$ cat src/rtl/comm_pkg.sv
// Shared definitions for the Knight's Tour command link (host and robot sides).
package comm_pkg;

    localparam int BAUD_DIV = 2604;

    typedef enum logic [1:0] {
        IDLE    = 2'd0,
        SEND_HI = 2'd1,
        SEND_LO = 2'd2
    } send_state_t;

endpackage

$ cat src/rtl/uart.sv
// Full-duplex 8N1 UART transceiver; tx_done/rx_rdy are sticky flags cleared by
// trmt and by the next start bit (or clr_rx_rdy) respectively.
module uart import comm_pkg::*; #(
    parameter int BAUD_DIV = comm_pkg::BAUD_DIV
) (
    input  logic       clk,
    input  logic       rst_n,
    input  logic       RX,
    output logic       TX,
    input  logic       trmt,
    input  logic [7:0] tx_data,
    output logic       tx_done,
    output logic [7:0] rx_data,
    output logic       rx_rdy,
    input  logic       clr_rx_rdy
);

    localparam int CW = $clog2(BAUD_DIV);
    localparam logic [CW-1:0] BIT_LAST = CW'(BAUD_DIV - 1);
    localparam logic [CW-1:0] HALF_BIT = CW'(BAUD_DIV / 2 - 1);

    logic          r_tx_busy;
    logic [8:0]    r_tx_shift;
    logic [CW-1:0] r_tx_baud;
    logic [3:0]    r_tx_bits;
    logic          r_tx_done;
    logic          w_tx_bit_end;

    assign w_tx_bit_end = r_tx_busy && (r_tx_baud == BIT_LAST);

    // Shift register holds {data, start}; ones are shifted in so the stop bit falls out last.
    always_ff @(posedge clk or negedge rst_n) begin
        if (!rst_n) begin
            r_tx_busy  <= 1'b0;
            r_tx_shift <= '1;
            r_tx_baud  <= '0;
            r_tx_bits  <= '0;
            r_tx_done  <= 1'b0;
        end else if (trmt) begin
            r_tx_busy  <= 1'b1;
            r_tx_shift <= {tx_data, 1'b0};
            r_tx_baud  <= '0;
            r_tx_bits  <= '0;
            r_tx_done  <= 1'b0;
        end else if (r_tx_busy) begin
            if (w_tx_bit_end) begin
                r_tx_baud  <= '0;
                r_tx_shift <= {1'b1, r_tx_shift[8:1]};
                r_tx_bits  <= r_tx_bits + 4'd1;
                if (r_tx_bits == 4'd9) begin
                    r_tx_busy <= 1'b0;
                    r_tx_done <= 1'b1;
                end
            end else begin
                r_tx_baud <= r_tx_baud + 1'b1;
            end
        end
    end

    assign TX      = r_tx_busy ? r_tx_shift[0] : 1'b1;
    assign tx_done = r_tx_done;

    logic          r_rx_sync1;
    logic          r_rx_sync2;
    logic          r_rx_prev;
    logic          r_rx_busy;
    logic [CW-1:0] r_rx_baud;
    logic [3:0]    r_rx_bits;
    logic [7:0]    r_rx_shift;
    logic [7:0]    r_rx_data;
    logic          r_rx_rdy;
    logic          w_rx_start;
    logic          w_rx_sample;

    assign w_rx_start  = !r_rx_busy && r_rx_prev && !r_rx_sync2;
    assign w_rx_sample = r_rx_busy && (r_rx_baud == '0);

    // Bit 0 is the start bit, 1..8 data, 9 the stop bit where the byte is published.
    always_ff @(posedge clk or negedge rst_n) begin
        if (!rst_n) begin
            r_rx_sync1 <= 1'b1;
            r_rx_sync2 <= 1'b1;
            r_rx_prev  <= 1'b1;
            r_rx_busy  <= 1'b0;
            r_rx_baud  <= '0;
            r_rx_bits  <= '0;
            r_rx_shift <= '0;
            r_rx_data  <= '0;
            r_rx_rdy   <= 1'b0;
        end else begin
            r_rx_sync1 <= RX;
            r_rx_sync2 <= r_rx_sync1;
            r_rx_prev  <= r_rx_sync2;
            if (w_rx_start) begin
                r_rx_busy <= 1'b1;
                r_rx_baud <= HALF_BIT;
                r_rx_bits <= '0;
                r_rx_rdy  <= 1'b0;
            end else begin
                if (clr_rx_rdy) begin
                    r_rx_rdy <= 1'b0;
                end
                if (w_rx_sample) begin
                    r_rx_baud <= BIT_LAST;
                    r_rx_bits <= r_rx_bits + 4'd1;
                    if (r_rx_bits == 4'd9) begin
                        r_rx_busy <= 1'b0;
                        r_rx_data <= r_rx_shift;
                        r_rx_rdy  <= 1'b1;
                    end else if (r_rx_bits != 4'd0) begin
                        r_rx_shift <= {r_rx_sync2, r_rx_shift[7:1]};
                    end
                end else if (r_rx_busy) begin
                    r_rx_baud <= r_rx_baud - 1'b1;
                end
            end
        end
    end

    assign rx_data = r_rx_data;
    assign rx_rdy  = r_rx_rdy;

endmodule

$ cat src/rtl/remote_comm.sv
// Host-side command transmitter: sends a 16-bit command as two UART frames
// (high byte first) and exposes the last response byte received from the robot.
module remote_comm import comm_pkg::*; #(
    parameter int BAUD_DIV = comm_pkg::BAUD_DIV
) (
    input  logic        clk,
    input  logic        rst_n,
    input  logic        snd_cmd,
    input  logic [15:0] cmd,
    input  logic        RX,
    output logic        TX,
    output logic [7:0]  resp,
    output logic        resp_rdy,
    output logic        cmd_snt
);

    send_state_t r_state;
    send_state_t w_state_nxt;
    logic [7:0]  r_lo_byte;
    logic        r_cmd_snt;
    logic        w_trmt;
    logic [7:0]  w_tx_data;
    logic        w_accept;
    logic        w_done_lo;
    logic        w_tx_done;
    logic [7:0]  w_rx_data;
    logic        w_rx_rdy;

    uart #(.BAUD_DIV(BAUD_DIV)) u_uart (
        .clk        (clk),
        .rst_n      (rst_n),
        .RX         (RX),
        .TX         (TX),
        .trmt       (w_trmt),
        .tx_data    (w_tx_data),
        .tx_done    (w_tx_done),
        .rx_data    (w_rx_data),
        .rx_rdy     (w_rx_rdy),
        .clr_rx_rdy (1'b0)
    );

    always_ff @(posedge clk or negedge rst_n) begin
        if (!rst_n) begin
            r_state <= IDLE;
        end else begin
            r_state <= w_state_nxt;
        end
    end

    // tx_done is cleared by the same trmt that starts a frame, so SEND_HI never sees a stale done.
    always_comb begin
        w_state_nxt = r_state;
        w_trmt      = 1'b0;
        w_tx_data   = cmd[15:8];
        w_accept    = 1'b0;
        w_done_lo   = 1'b0;
        case (r_state)
            IDLE: begin
                if (snd_cmd) begin
                    w_accept    = 1'b1;
                    w_trmt      = 1'b1;
                    w_tx_data   = cmd[15:8];
                    w_state_nxt = SEND_HI;
                end
            end
            SEND_HI: begin
                if (w_tx_done) begin
                    w_trmt      = 1'b1;
                    w_tx_data   = r_lo_byte;
                    w_state_nxt = SEND_LO;
                end
            end
            SEND_LO: begin
                if (w_tx_done) begin
                    w_done_lo   = 1'b1;
                    w_state_nxt = IDLE;
                end
            end
            default: w_state_nxt = IDLE;
        endcase
    end

    always_ff @(posedge clk or negedge rst_n) begin
        if (!rst_n) begin
            r_lo_byte <= '0;
            r_cmd_snt <= 1'b0;
        end else if (w_accept) begin
            r_lo_byte <= cmd[7:0];
            r_cmd_snt <= 1'b0;
        end else if (w_done_lo) begin
            r_cmd_snt <= 1'b1;
        end
    end

    assign cmd_snt  = r_cmd_snt;
    assign resp     = w_rx_data;
    assign resp_rdy = w_rx_rdy;

endmodule

$ cat config.mk
export PLATFORM = asap7
export DESIGN_NAME = remote_comm
export DESIGN_NICKNAME = d
export VERILOG_FILES = /design/src/rtl/comm_pkg.sv /design/src/rtl/uart.sv /design/src/rtl/remote_comm.sv
export SDC_FILE = /design/constraint.sdc
export NUM_CORES = 1
export LEC_CHECK = 0
export BUFFER_PORTS_ARGS = -buffer_cell BUFx4_ASAP7_75t_R
export CAP_MARGIN = 25
export CORE_ASPECT_RATIO = 0.7
export CORE_MARGIN = 0.5
export CORE_UTILIZATION = 56
export CORNER = TC
export CTS_BUF_LIST = BUFx4_ASAP7_75t_R BUFx8_ASAP7_75t_R
export DETAILED_ROUTE_END_ITERATION = 10
export GPL_ROUTABILITY_DRIVEN = 0
export GPL_TIMING_DRIVEN = 0
export PLACE_DENSITY = 0.8
export REMOVE_ABC_BUFFERS = 1
export SETUP_SLACK_MARGIN = 15.0
export SLEW_MARGIN = 25
export SYNTH_ARGS = -nofsm -noshare
export SYNTH_HDL_FRONTEND = slang
export SYNTH_SLANG_ARGS = --single-unit
$ cat constraint.sdc
# times in ps, capacitances in fF
create_clock -name clk -period 290 [get_ports clk]
set_input_delay 43.5 -clock clk [delete_from_list [all_inputs] [get_ports clk]]
set_output_delay 43.5 -clock clk [all_outputs]
set_load 1 [all_outputs]
==> results by group, run 1 <==
Status
  – Outcome: finished clean

Worst setup path
  – FF-to-FF Start: u_uart.r_rx_baud[3]
  – Crit path largest cell delay: around 75 ps
  – Worst Setup End Kind: flip-flop
  – Largest delay share family, worst path: simple AND/OR/NAND/NOR gates
  – Reg-to-reg endpoint: u_uart.rx_data[1]
  – Critical path launch point type: flip-flop
  – CP Class: reg2reg
  – CP max FO: 9
  – R2R Setup Slk: 14 ps
  – R2R depth: 5
  – CP cell instances: AND5x2 -> AND4x1 -> NAND3x1 -> AND2x2 -> AOI21x1
  – Critical-path top delay cell: DFFASRHQNx1
  – WP buf/inv: 0
  – WP data arrival: about 320 ps
  – Data required, critical path: roughly 330 ps

Power
  – Pleak: approximately 50 nW
  – Max VDD drop: between 0.004 and 0.005 V
  – Switching power: ~0.00032 W
  – Cell internal pwr: just over 0.0006 W
  – Reg power frac: 45.3%
  – Switching share of power: around 34%
  – Comb power frac: between 30% and 40%
  – Clock share of power: 20.7%
  – PwrDens: approximately 14,000 mW/mm2

Place
  – Placed Instances: approximately 500
  – PortBufs: 30
  – Post-DP HPWL: between 500 and 600 um
  – Pre-CTS setup slack: -154.5 ps

Detailed routing
  – Remaining antenna violation count after routing: 0
  – Via count: 3,704
  – Via density per instance: between 6 and 7
  – M2 WL: approximately 350 um
  – WL per Instance: 1.657 um
  – Drt drc: 0
  – Routed wl M4: 97 um
  – Initial DRC Count: 59
  – 1st-pass router iterations: 4
  – M3 WL: ~440 um
  – Routed wire length: about 900 um

CTS
  – Num Clock Sinks: between 70 and 80
  – Maximum clock path buffer count: 2
  – Total CTS buffers: 9
  – Htree depth: 3
  – Root Driver: BUFx4
  – CTS tree: built
  – Latest clock arrival within the worst-skew pair: 64 ps
  – Clock-pin slew on the worst setup and hold paths: between 20 and 25 ps

Global routing
  – GRT overflow: 0
  – Largest net degree at the start of global routing: between 70 and 80
  – Vias in the first global route: approximately 3,400
  – Total track usage: between 10% and 20%
  – Wire length of the first global-routing pass: 1.532 mm

Yosys
  – Main flop type after synthesis: DFFASRHQNx1
  – Fraction of registers with async set/reset: 100.0%
  – Most frequent cells after synthesis: DFFASRHQNx1 (75), AND2x2 (32), INVx1 (32)
  – Unique cell type count in the Yosys netlist: 31
  – Cells after Synth: 347
  – Yosys warning total: 1
  – Yosys top cell by area: DFFASRHQNx1
  – Count leader, synth: DFFASRHQNx1
  – Sequential element share of the synthesized area: 52.39%
  – Yosys top cell area share: ~52%
  – Syn_area_per_cell: ~0.16 um2
  – Largest cells by area after synthesis: DFFASRHQNx1 (52%), AOI21x1 (5.8%), AND2x2 (5.2%)
  – Flops & latches, synth: 75
  – Mapped Area: approximately 54 um2

Die
  – Boundary Pins: 31
  – Die width: 12.77 um
  – Std cell rows: 30
  – Core area: 94.92 um2
  – Initial Utilization: 57.17%
  – Die area: ~120 um2
  – Die height: 9.236 um

STA
  – Final setup margin: roughly 14 ps
  – Final hold vios: 0
  – Max Clock Skew: between 4 and 5 ps
  – Max Freq: ~3.6 GHz
  – Worst-margin pin slew: slightly above 200 ps
  – Unrepaired setup endpoints after global routing: true
  – Tmin final: between 200 and 300 ps
  – Final setup vio count: 0
  – Max Slew Vio Count: 0
  – Fin crit share: between 90% and 100%
  – Relative slew slack: 35.34%

Final layout
  – Share of layout cells above drive strength 1: 32.16%
  – Post-synthesis to final-layout area growth: 22.06%
  – Antenna Cells: 0
  – Post-Layout Cell Count: 545
  – Layout Nets: 500

Flow run
  – Max cap viols: 0

Hold path
  – Hold WC Path Type: in2async
logic make-up (layout without fill, tap and decap cells):
| logic type | Yosys count | count (layout) | share of synthesized area (%) |
|---|---|---|---|
| AND/OR/NAND/NOR | 129 | 130 | 22.49 |
| AO/OA/AOI/OAI | 89 | 89 | 17.87 |
| flip-flops | 75 | 75 | 52.39 |
| buffers and inverters | 44 | 107 | 4.460 |
| other | 1 | 75 | 0.08060 |
| XOR/XNOR | 9 | 9 | 2.714 |
layout make-up:
cell class	count	area (um2)
clock buffer	12	1.371
clock inverter	4	0.2916
fill	497	28.68
inverter	32	1.414
multi-input combinational	228	24.13
sequential	75	28.43
tap	60	1.750
tie	75	3.281
timing repair buffer	59	5.570
worst max path at each step:
stage                             start  slack, ps                    to  cells after the start
finish              u_uart.r_rx_baud[3]         14     u_uart.rx_data[1]                      5
global route        u_uart.r_rx_baud[1]          9     u_uart.rx_data[2]                      5
CTS                 u_uart.r_tx_baud[6]         11  u_uart.r_tx_baud[11]                      6
detailed placement           r_state[1]       -154   u_uart.r_tx_bits[1]                      5
global placement             r_state[1]       -149   u_uart.r_tx_bits[1]                      5
floorplan                    r_state[1]       -112   u_uart.r_tx_bits[1]                      5
power groups by stage:
stage / logic [W] / clock network (W) / registers [W]
floorplan: 0.000219 / 0 / 0.000437
global placement: 0.000243 / 0 / 0.000446
CTS: 0.000312 / 0.000197 / 0.000424
global route: 0.000334 / 0.000206 / 0.000431
finish: 0.000319 / 0.000194 / 0.000425
detailed placement: 0.000249 / 0 / 0.000448
flip-flops by register name, summed over array words and instances, names as in the netlist:
signal,flops
cmd_snt,1
r_lo_byte,8
r_state,2
u_uart.r_rx_baud,12
u_uart.r_rx_bits,4
u_uart.r_rx_busy,1
u_uart.r_rx_prev,1
u_uart.r_rx_shift,8
u_uart.r_rx_sync1,1
u_uart.r_rx_sync2,1
u_uart.r_tx_baud,12
u_uart.r_tx_bits,4
u_uart.r_tx_busy,1
u_uart.r_tx_shift,9
u_uart.rx_data,8
u_uart.rx_rdy,1
u_uart.tx_done,1
placed cells by master (no fill, tap or decap), types with 17 or more instances in the layout:
master,instances
AND2x2,32
AND3x1,19
AO21x1,23
AOI21x1,27
BUFx3,27
BUFx4,40
DFFASRHQNx1,75
INVx1,31
NAND2x1,19
NOR2x1,17
TIEHIx1,75
repair_timing:
item,4_1_cts,5_1_grt
endpoints found under the setup margin,54,34
pin swaps,5,7
gates cloned,1,0
hold buffers,1,1
setup buffers,22,5
hold endpoints to repair,1,1
gates resized for setup,8,4
metrics by stage:
step                area, um2  total power (W)  setup TNS, ps  hold slack [ps]  util (%)
finish                  66.24        0.0009378              0            4.756     69.78
global route            66.24        0.0009709              0            1.522     69.78
CTS                     65.46        0.0009336              0            1.449     68.97
detailed placement      61.29        0.0006967          -2182            47.55     64.58
global placement        61.29        0.0006895          -2099            47.20     64.58
floorplan               56.48        0.0006558          -1386            16.83         -
layer usage:
layer / global-route usage, % / vias up / part of all wire (%)
M6: 0 / 0 / 0
M7: 0 / - / 0
M2: 24.87 / 2064 / 39
M1: - / 1378 / -
M5: 1.790 / 0 / 1.3
M3: 18.87 / 242 / 49
M4: 4.222 / 20 / 11
Power figures use the tool's default switching activity.
==> inputs of run 2 (changes only) <==
Settings changed: CORE_UTILIZATION 56 to 35, PLACE_DENSITY 0.8 to unset, SETUP_SLACK_MARGIN 15.0 to 10.0.
==> run 2 against run 1 <==
  * Clock power down 2%
  * Power down 0.91%
  * Sequential power about the same
  * Count of clock-buffer cells in the layout down 1
  * Core utilization down 26 points
  * Sequential cell count unchanged
==> results by group, run 2 (synthesis gave the netlist of run 1 again) <==
Status
  – Outcome: finished clean

Global routing
  – Total track usage: 6.897% (-3.2 points)
  – Wire length of the first global-routing pass: 1.621 mm (+5.8%)
  – Vias in the first global route: 3,401 (-0.58%)
  – Largest net degree at the start of global routing: 76 (unchanged)
  – GRT overflow: 0 (unchanged)

Worst setup path
  – Data required, critical path: 336 ps (about the same)
  – Crit path largest cell delay: 78 ps (+3 ps)
  – Largest delay share family, worst path: simple AND/OR/NAND/NOR gates
  – CP max FO: 9 (unchanged)
  – Worst Setup End Kind: flip-flop
  – Critical-path top delay cell: DFFASRHQNx1
  – Critical path launch point type: flip-flop
  – WP data arrival: 324 ps (+4 ps)
  – CP cell instances: AND5x2 -> AND4x1 -> AND3x2 -> AO21x1
  – CP Class: reg2reg
  – WP buf/inv: 0 (unchanged)

Die
  – Die area: 181.3 um2 (+54%)
  – Die width: 15.88 um (+24%)
  – Std cell rows: 38 (+27%)
  – Core area: 151.8 um2 (+60%)
  – Boundary Pins: 31 (unchanged)
  – Initial Utilization: 35.75% (-21 points)
  – Die height: 11.42 um (+24%)

Detailed routing
  – 1st-pass router iterations: 3 (-1)
  – Via count: 3,639 (-1.8%)
  – WL per Instance: 1.737 um (+4.8%)
  – Drt drc: 0 (unchanged)
  – Initial DRC Count: 72 (+22%)
  – Remaining antenna violation count after routing: 0 (unchanged)
  – Routed wire length: 971 um (+7.5%)
  – Via density per instance: 6.510 (-4.2%)

STA
  – Max Freq: 3.592 GHz (-0.91%)
  – Tmin final: 278.4 ps (+2.530 ps)
  – Final setup margin: 11.59 ps (-2.530 ps)
  – Fin crit share: 96.00% (+0.87 points)
  – Final hold vios: 0 (unchanged)
  – Unrepaired setup endpoints after global routing: true
  – Max Slew Vio Count: 0 (unchanged)
  – Worst-margin pin slew: 200.5 ps (-6.429 ps)
  – Relative slew slack: 37.35% (+2.0 points)
  – Final setup vio count: 0 (unchanged)
  – Max Clock Skew: 3.842 ps (-0.8246 ps)
  – Worst hold slack: 5.422 ps (+0.6663 ps)

CTS
  – Total CTS buffers: 9 (unchanged)
  – CTS tree: built
  – Htree depth: 3 (unchanged)
  – Clock-pin slew on the worst setup and hold paths: 23 ps (about the same)
  – Latest clock arrival within the worst-skew pair: 63 ps (about the same)
  – Root Driver: BUFx4
  – Maximum clock path buffer count: 2 (unchanged)
  – Num Clock Sinks: 75 (unchanged)

Hold path
  – Hold WC Path Type: in2reg

Place
  – Placed Instances: 515 (+3.2%)
  – Placed Area: 61.76 um2 (+0.76%)
  – Post-DP HPWL: 618.3 um (+7.1%)
  – Pre-CTS setup slack: -164.2 ps (-9.748 ps)
  – PortBufs: 30 (unchanged)

Power
  – Comb power frac: 34.2% (+0.2 points)
  – Cell internal pwr: 0.0006102 W (-1.2%)
  – Clock share of power: 20.4% (-0.3 points)
  – Switching power: 0.0003191 W (-0.31%)
  – Max VDD drop: 0.003220 V (-20%)
  – Reg power frac: 45.4% (about the same)
  – Pwr Total: 0.0009293 W (-0.91%)
  – Pleak: 49.75 nW (-0.52%)
  – PwrDens: 14,010 mW/mm2 (-1.1%)
  – Switching share of power: 34.33% (+0.21 points)

Final layout
  – Share of layout cells above drive strength 1: 31.47% (-0.69 points)
  – Most frequent cells in the layout: DFFASRHQNx1 (75), TIEHIx1 (75), BUFx4 (39)
  – Layout Nets: 498 (-0.40%)
  – Post-synthesis to final-layout area growth: 22.25%
  – Biggest regs: u_uart.r_rx_baud x12, u_uart.r_tx_baud x12, u_uart.r_tx_shift x9
  – Number of fillers in the final layout: 765 (+54%)
  – Post-Layout Cell Count: 559 (+2.6%)
  – Antenna Cells: 0 (unchanged)
  – Design Area, Final: 66.34 um2 (+0.15%)

Flow run
  – Max cap viols: 0 (unchanged)
[run 2: cell count changes in the layout (fill, tap and decap cells not counted), sizes merged]
| cell | change |
|---|---|
| BUF | -3 |
| INV | +1 |
[run 2: stage by stage]
stage	util, %	setup TNS [ps]
after global placement	40.68	-2303
after CTS	43.25	0
after global routing	43.70	0
after detailed placement	40.68	-2379
after floorplan	-	-1386
final	43.70	0
[run 2: layout make-up]
type / count / area, um2 / area share [%]
clock buffer: 11 / 1.268 / 1.912
clock inverter: 5 / 0.3208 / 0.4835
inverter: 32 / 1.429 / 2.154
multi-input combinational: 228 / 23.88 / 36.00
sequential: 75 / 28.43 / 42.86
tap: 76 / 2.216 / 3.341
tie: 75 / 3.281 / 4.945
timing repair buffer: 57 / 5.511 / 8.308
[run 2: power by group through the flow]
stage / Clock (W) / Combinational (W) / Sequential (W)
after CTS: 0.000196 / 0.000304 / 0.000425
after global routing: 0.000204 / 0.000334 / 0.000428
after global placement: 0 / 0.000246 / 0.000446
final: 0.000190 / 0.000318 / 0.000422
after detailed placement: 0 / 0.000249 / 0.000448
after floorplan: 0 / 0.000219 / 0.000437
[run 2: routing by layer]
metal | global-route usage (%) | routed length (um) | vias up
M1 | - | - | 1376
M3 | 12.17 | 450 | 158
M2 | 18.10 | 428 | 2076
M6 | 0 | 0 | 0
M4 | 2.398 | 73 | 29
M7 | 0 | 0 | -
M5 | 1.618 | 18 | 0
[run 2: worst paths after layout]
| check | startpoint | endpoint | slack, ps | cells past startpoint |
|---|---|---|---|---|
| worst max-delay path | u_uart.r_rx_baud[1] | u_uart.rx_rdy | 12 | 4 |
| worst min-delay path | cmd[3] | r_lo_byte[3] | 5 | 2 |
| worst max register to register | u_uart.r_rx_baud[1] | u_uart.rx_rdy | 12 | 4 |
| worst min register to register | u_uart.r_rx_sync1 | u_uart.r_rx_sync2 | 47 | 1 |
| max in group asynchronous | rst_n | u_uart.r_tx_shift[6] | 180 | 1 |
| min in group asynchronous | rst_n | u_uart.rx_data[0] | 10 | 1 |
[run 2: timing repair]
| action | in CTS | in global routing |
|---|---|---|
| endpoints found under the hold margin | 1 | 1 |
| pin swaps | 1 | 3 |
| setup buffers | 19 | 6 |
| resized for setup | 7 | 3 |
| setup endpoints to repair | 54 | 24 |
| cloned | 1 | 0 |
| hold buffers | 1 | 1 |
==> inputs of run 3 (changes only) <==
--- a/config.mk
+++ b/config.mk
@@ -16,5 +16,4 @@
 export GPL_ROUTABILITY_DRIVEN = 0
 export GPL_TIMING_DRIVEN = 0
-export REMOVE_ABC_BUFFERS = 1
 export SETUP_SLACK_MARGIN = 10.0
 export SLEW_MARGIN = 25
==> constraint.sdc (replaced) <==
# times in ps, capacitances in fF
create_clock -name clk -period 290 [get_ports clk]
set_input_delay 43.5 -clock clk [delete_from_list [all_inputs] [get_ports clk]]
set_output_delay 43.5 -clock clk [all_outputs]
set_load 5 [all_outputs]
==> run 3 against run 2 <==
  * Register-to-register slack about the same
  * Worst hold slack worse by 0.44 ps
  * Critical path depth grew 3
  * Sequential share of layout area shrank 0.45 points
  * Sequential power is 1% higher
  * Non-clock buffer count increased by 7
==> results by group, run 3 (synthesis gave the netlist of run 1 again) <==
Flow run
  – Max cap viols: 0 (unchanged)

Detailed routing
  – Routed wire length: 934 um (-3.8%)
  – Via density per instance: 6.373 (-2.1%)
  – Via count: 3,601 (-1.0%)
  – Remaining antenna violation count after routing: 0 (unchanged)
  – Drt drc: 0 (unchanged)
  – WL per Instance: 1.653 um (-4.8%)
  – 1st-pass router iterations: 3 (unchanged)
  – Initial DRC Count: 88 (+22%)

Final layout
  – Share of layout cells above drive strength 1: 32.11% (+0.64 points)
  – Post-synthesis to final-layout area growth: 23.54%
  – Antenna Cells: 0 (unchanged)
  – Number of fillers in the final layout: 746 (-2.5%)
  – Post-Layout Cell Count: 565 (+1.1%)
  – Layout Nets: 504 (+1.2%)
  – Biggest regs: u_uart.r_rx_baud x12, u_uart.r_tx_baud x12, u_uart.r_tx_shift x9
  – Most frequent cells in the layout: DFFASRHQNx1 (75), TIEHIx1 (75), BUFx4 (39)

Die
  – Die height: 11.42 um (unchanged)
  – Boundary Pins: 31 (unchanged)
  – Core area: 151.8 um2 (unchanged)
  – Die width: 15.88 um (unchanged)
  – Initial Utilization: 35.75% (unchanged)
  – Die area: 181.3 um2 (unchanged)
  – Std cell rows: 38 (unchanged)

Global routing
  – GRT overflow: 0 (unchanged)
  – Total track usage: 6.740% (-0.16 points)
  – Largest net degree at the start of global routing: 76 (unchanged)
  – Vias in the first global route: 3,380 (-0.62%)
  – Wire length of the first global-routing pass: 1.590 mm (-1.9%)

Worst setup path
  – Critical path launch point type: flip-flop
  – R2R depth: 7 (+3)
  – Worst Setup End Kind: flip-flop
  – CP cell instances: BUFx6f -> AND3x1 -> BUFx3 -> AOI211x1 -> OR3x1 -> XOR2x2 -> AND2x2
  – Largest delay share family, worst path: simple AND/OR/NAND/NOR gates
  – Data required, critical path: 339 ps (+4 ps)
  – WP buf/inv: 2 (+2)
  – WP data arrival: 327 ps (+3 ps)
  – WP depth: 7 (+3)
  – CP max FO: 9 (unchanged)
  – CP Class: reg2reg
  – Crit path largest cell delay: 61 ps (-17 ps)
  – Critical-path top delay cell: DFFASRHQNx1

STA
  – Fin crit share: 95.60% (-0.40 points)
  – Final setup vio count: 0 (unchanged)
  – Max Clock Skew: 4.036 ps (+0.1942 ps)
  – Tmin final: 277.2 ps (-1.170 ps)
  – Worst-margin pin slew: 207.7 ps (+7.173 ps)
  – Max Freq: 3.607 GHz (+0.42%)
  – Relative slew slack: 35.11% (-2.2 points)
  – Final hold vios: 0 (unchanged)
  – Unrepaired setup endpoints after global routing: true
  – Max Slew Vio Count: 0 (unchanged)
  – Setup_tns: 0 ps (unchanged)
  – Worst hold slack: 4.984 ps (-0.4377 ps)

CTS
  – Num Clock Sinks: 75 (unchanged)
  – Clock-pin slew on the worst setup and hold paths: 24 ps (about the same)
  – CTS tree: built
  – Htree depth: 3 (unchanged)
  – Maximum clock path buffer count: 2 (unchanged)
  – Root Driver: BUFx4
  – Total CTS buffers: 9 (unchanged)
  – Latest clock arrival within the worst-skew pair: 64 ps (about the same)

Power
  – Max VDD drop: 0.003714 V (+15%)
  – Pleak: 51.11 nW (+2.7%)
  – Pwr Total: 0.0009430 W (+1.5%)
  – PwrDens: 14,070 mW/mm2 (+0.42%)

Place
  – Post-DP HPWL: 632.6 um (+2.3%)
  – Placed Instances: 527 (+2.3%)
  – PortBufs: 30 (unchanged)

Hold path
  – Hold path cells: 2 (unchanged)
  – Hold WC Path Type: in2reg

Status
  – Outcome: finished clean
==> run 3: changes by cell type in the layout (fill, tap and decap cells not counted), moves of 2 or more <==
cell and change:
INVx3 +2, AND3x2 -2, BUFx6f +2, AND3x1 +2, BUFx2 +5, INVx2 -5
==> run 3: cell type report <==
class                           count  area, um2  area share [%]
Inverter                           32      1.414           2.110
Tie cell                           75      3.281           4.893
Sequential cell                    75      28.43           42.41
Clock inverter                      5     0.4374          0.6525
Multi-Input combinational cell    227      23.79           35.49
Clock buffer                       11      1.268           1.892
Timing Repair Buffer               52      4.957           7.395
Tap cell                           76      2.216           3.306
Buffer                             12      1.239           1.849
==> run 3: power breakdown <==
part	switching [W]	internal, W
registers	0.0000787	0.000349
logic	0.000135	0.000179
clock network	0.000114	0.0000873
==> run 3: path summary, 6_finish.rpt <==
kind	start	end	slack [ps]
min reg2reg	u_uart.r_rx_sync1	u_uart.r_rx_sync2	46
max	r_state[1]	u_uart.r_tx_baud[2]	13
min in group asynchronous	rst_n	r_lo_byte[7]	9
min	cmd[4]	r_lo_byte[4]	5
max in group asynchronous	rst_n	u_uart.r_rx_prev	184
max reg2reg	r_state[1]	u_uart.r_tx_baud[2]	13
==> run 3: per-stage QoR <==
step / worst slack [ps] / area, um2 / utilization (%)
2_1_floorplan: 11.89 / 57.50 / -
3_3_place_gp: -2.137 / 62.78 / 41.36
3_5_place_dp: -3.283 / 62.78 / 41.36
4_1_cts: 2.704 / 65.95 / 43.44
5_1_grt: 5.506 / 67.04 / 44.16
6_report: 12.76 / 67.04 / 44.16
==> run 3: per-layer routing <==
metal	wire length [um]	up-vias	track usage (%)
M7	0	-	0
M6	0	0	0
M5	17	0	1.685
M4	73	21	2.200
M3	420	160	12.03
M2	422	2036	17.58
M1	-	1384	-
==> run 3: timing repair <==
item | CTS | global route
endpoints found under the setup margin | 36 | 35
pin swaps | 7 | 9
resized for setup | 9 | 5
setup buffers | 11 | 9
cloned | 0 | 0
hold buffers | 2 | 0
endpoints found under the hold margin | 1 | 0
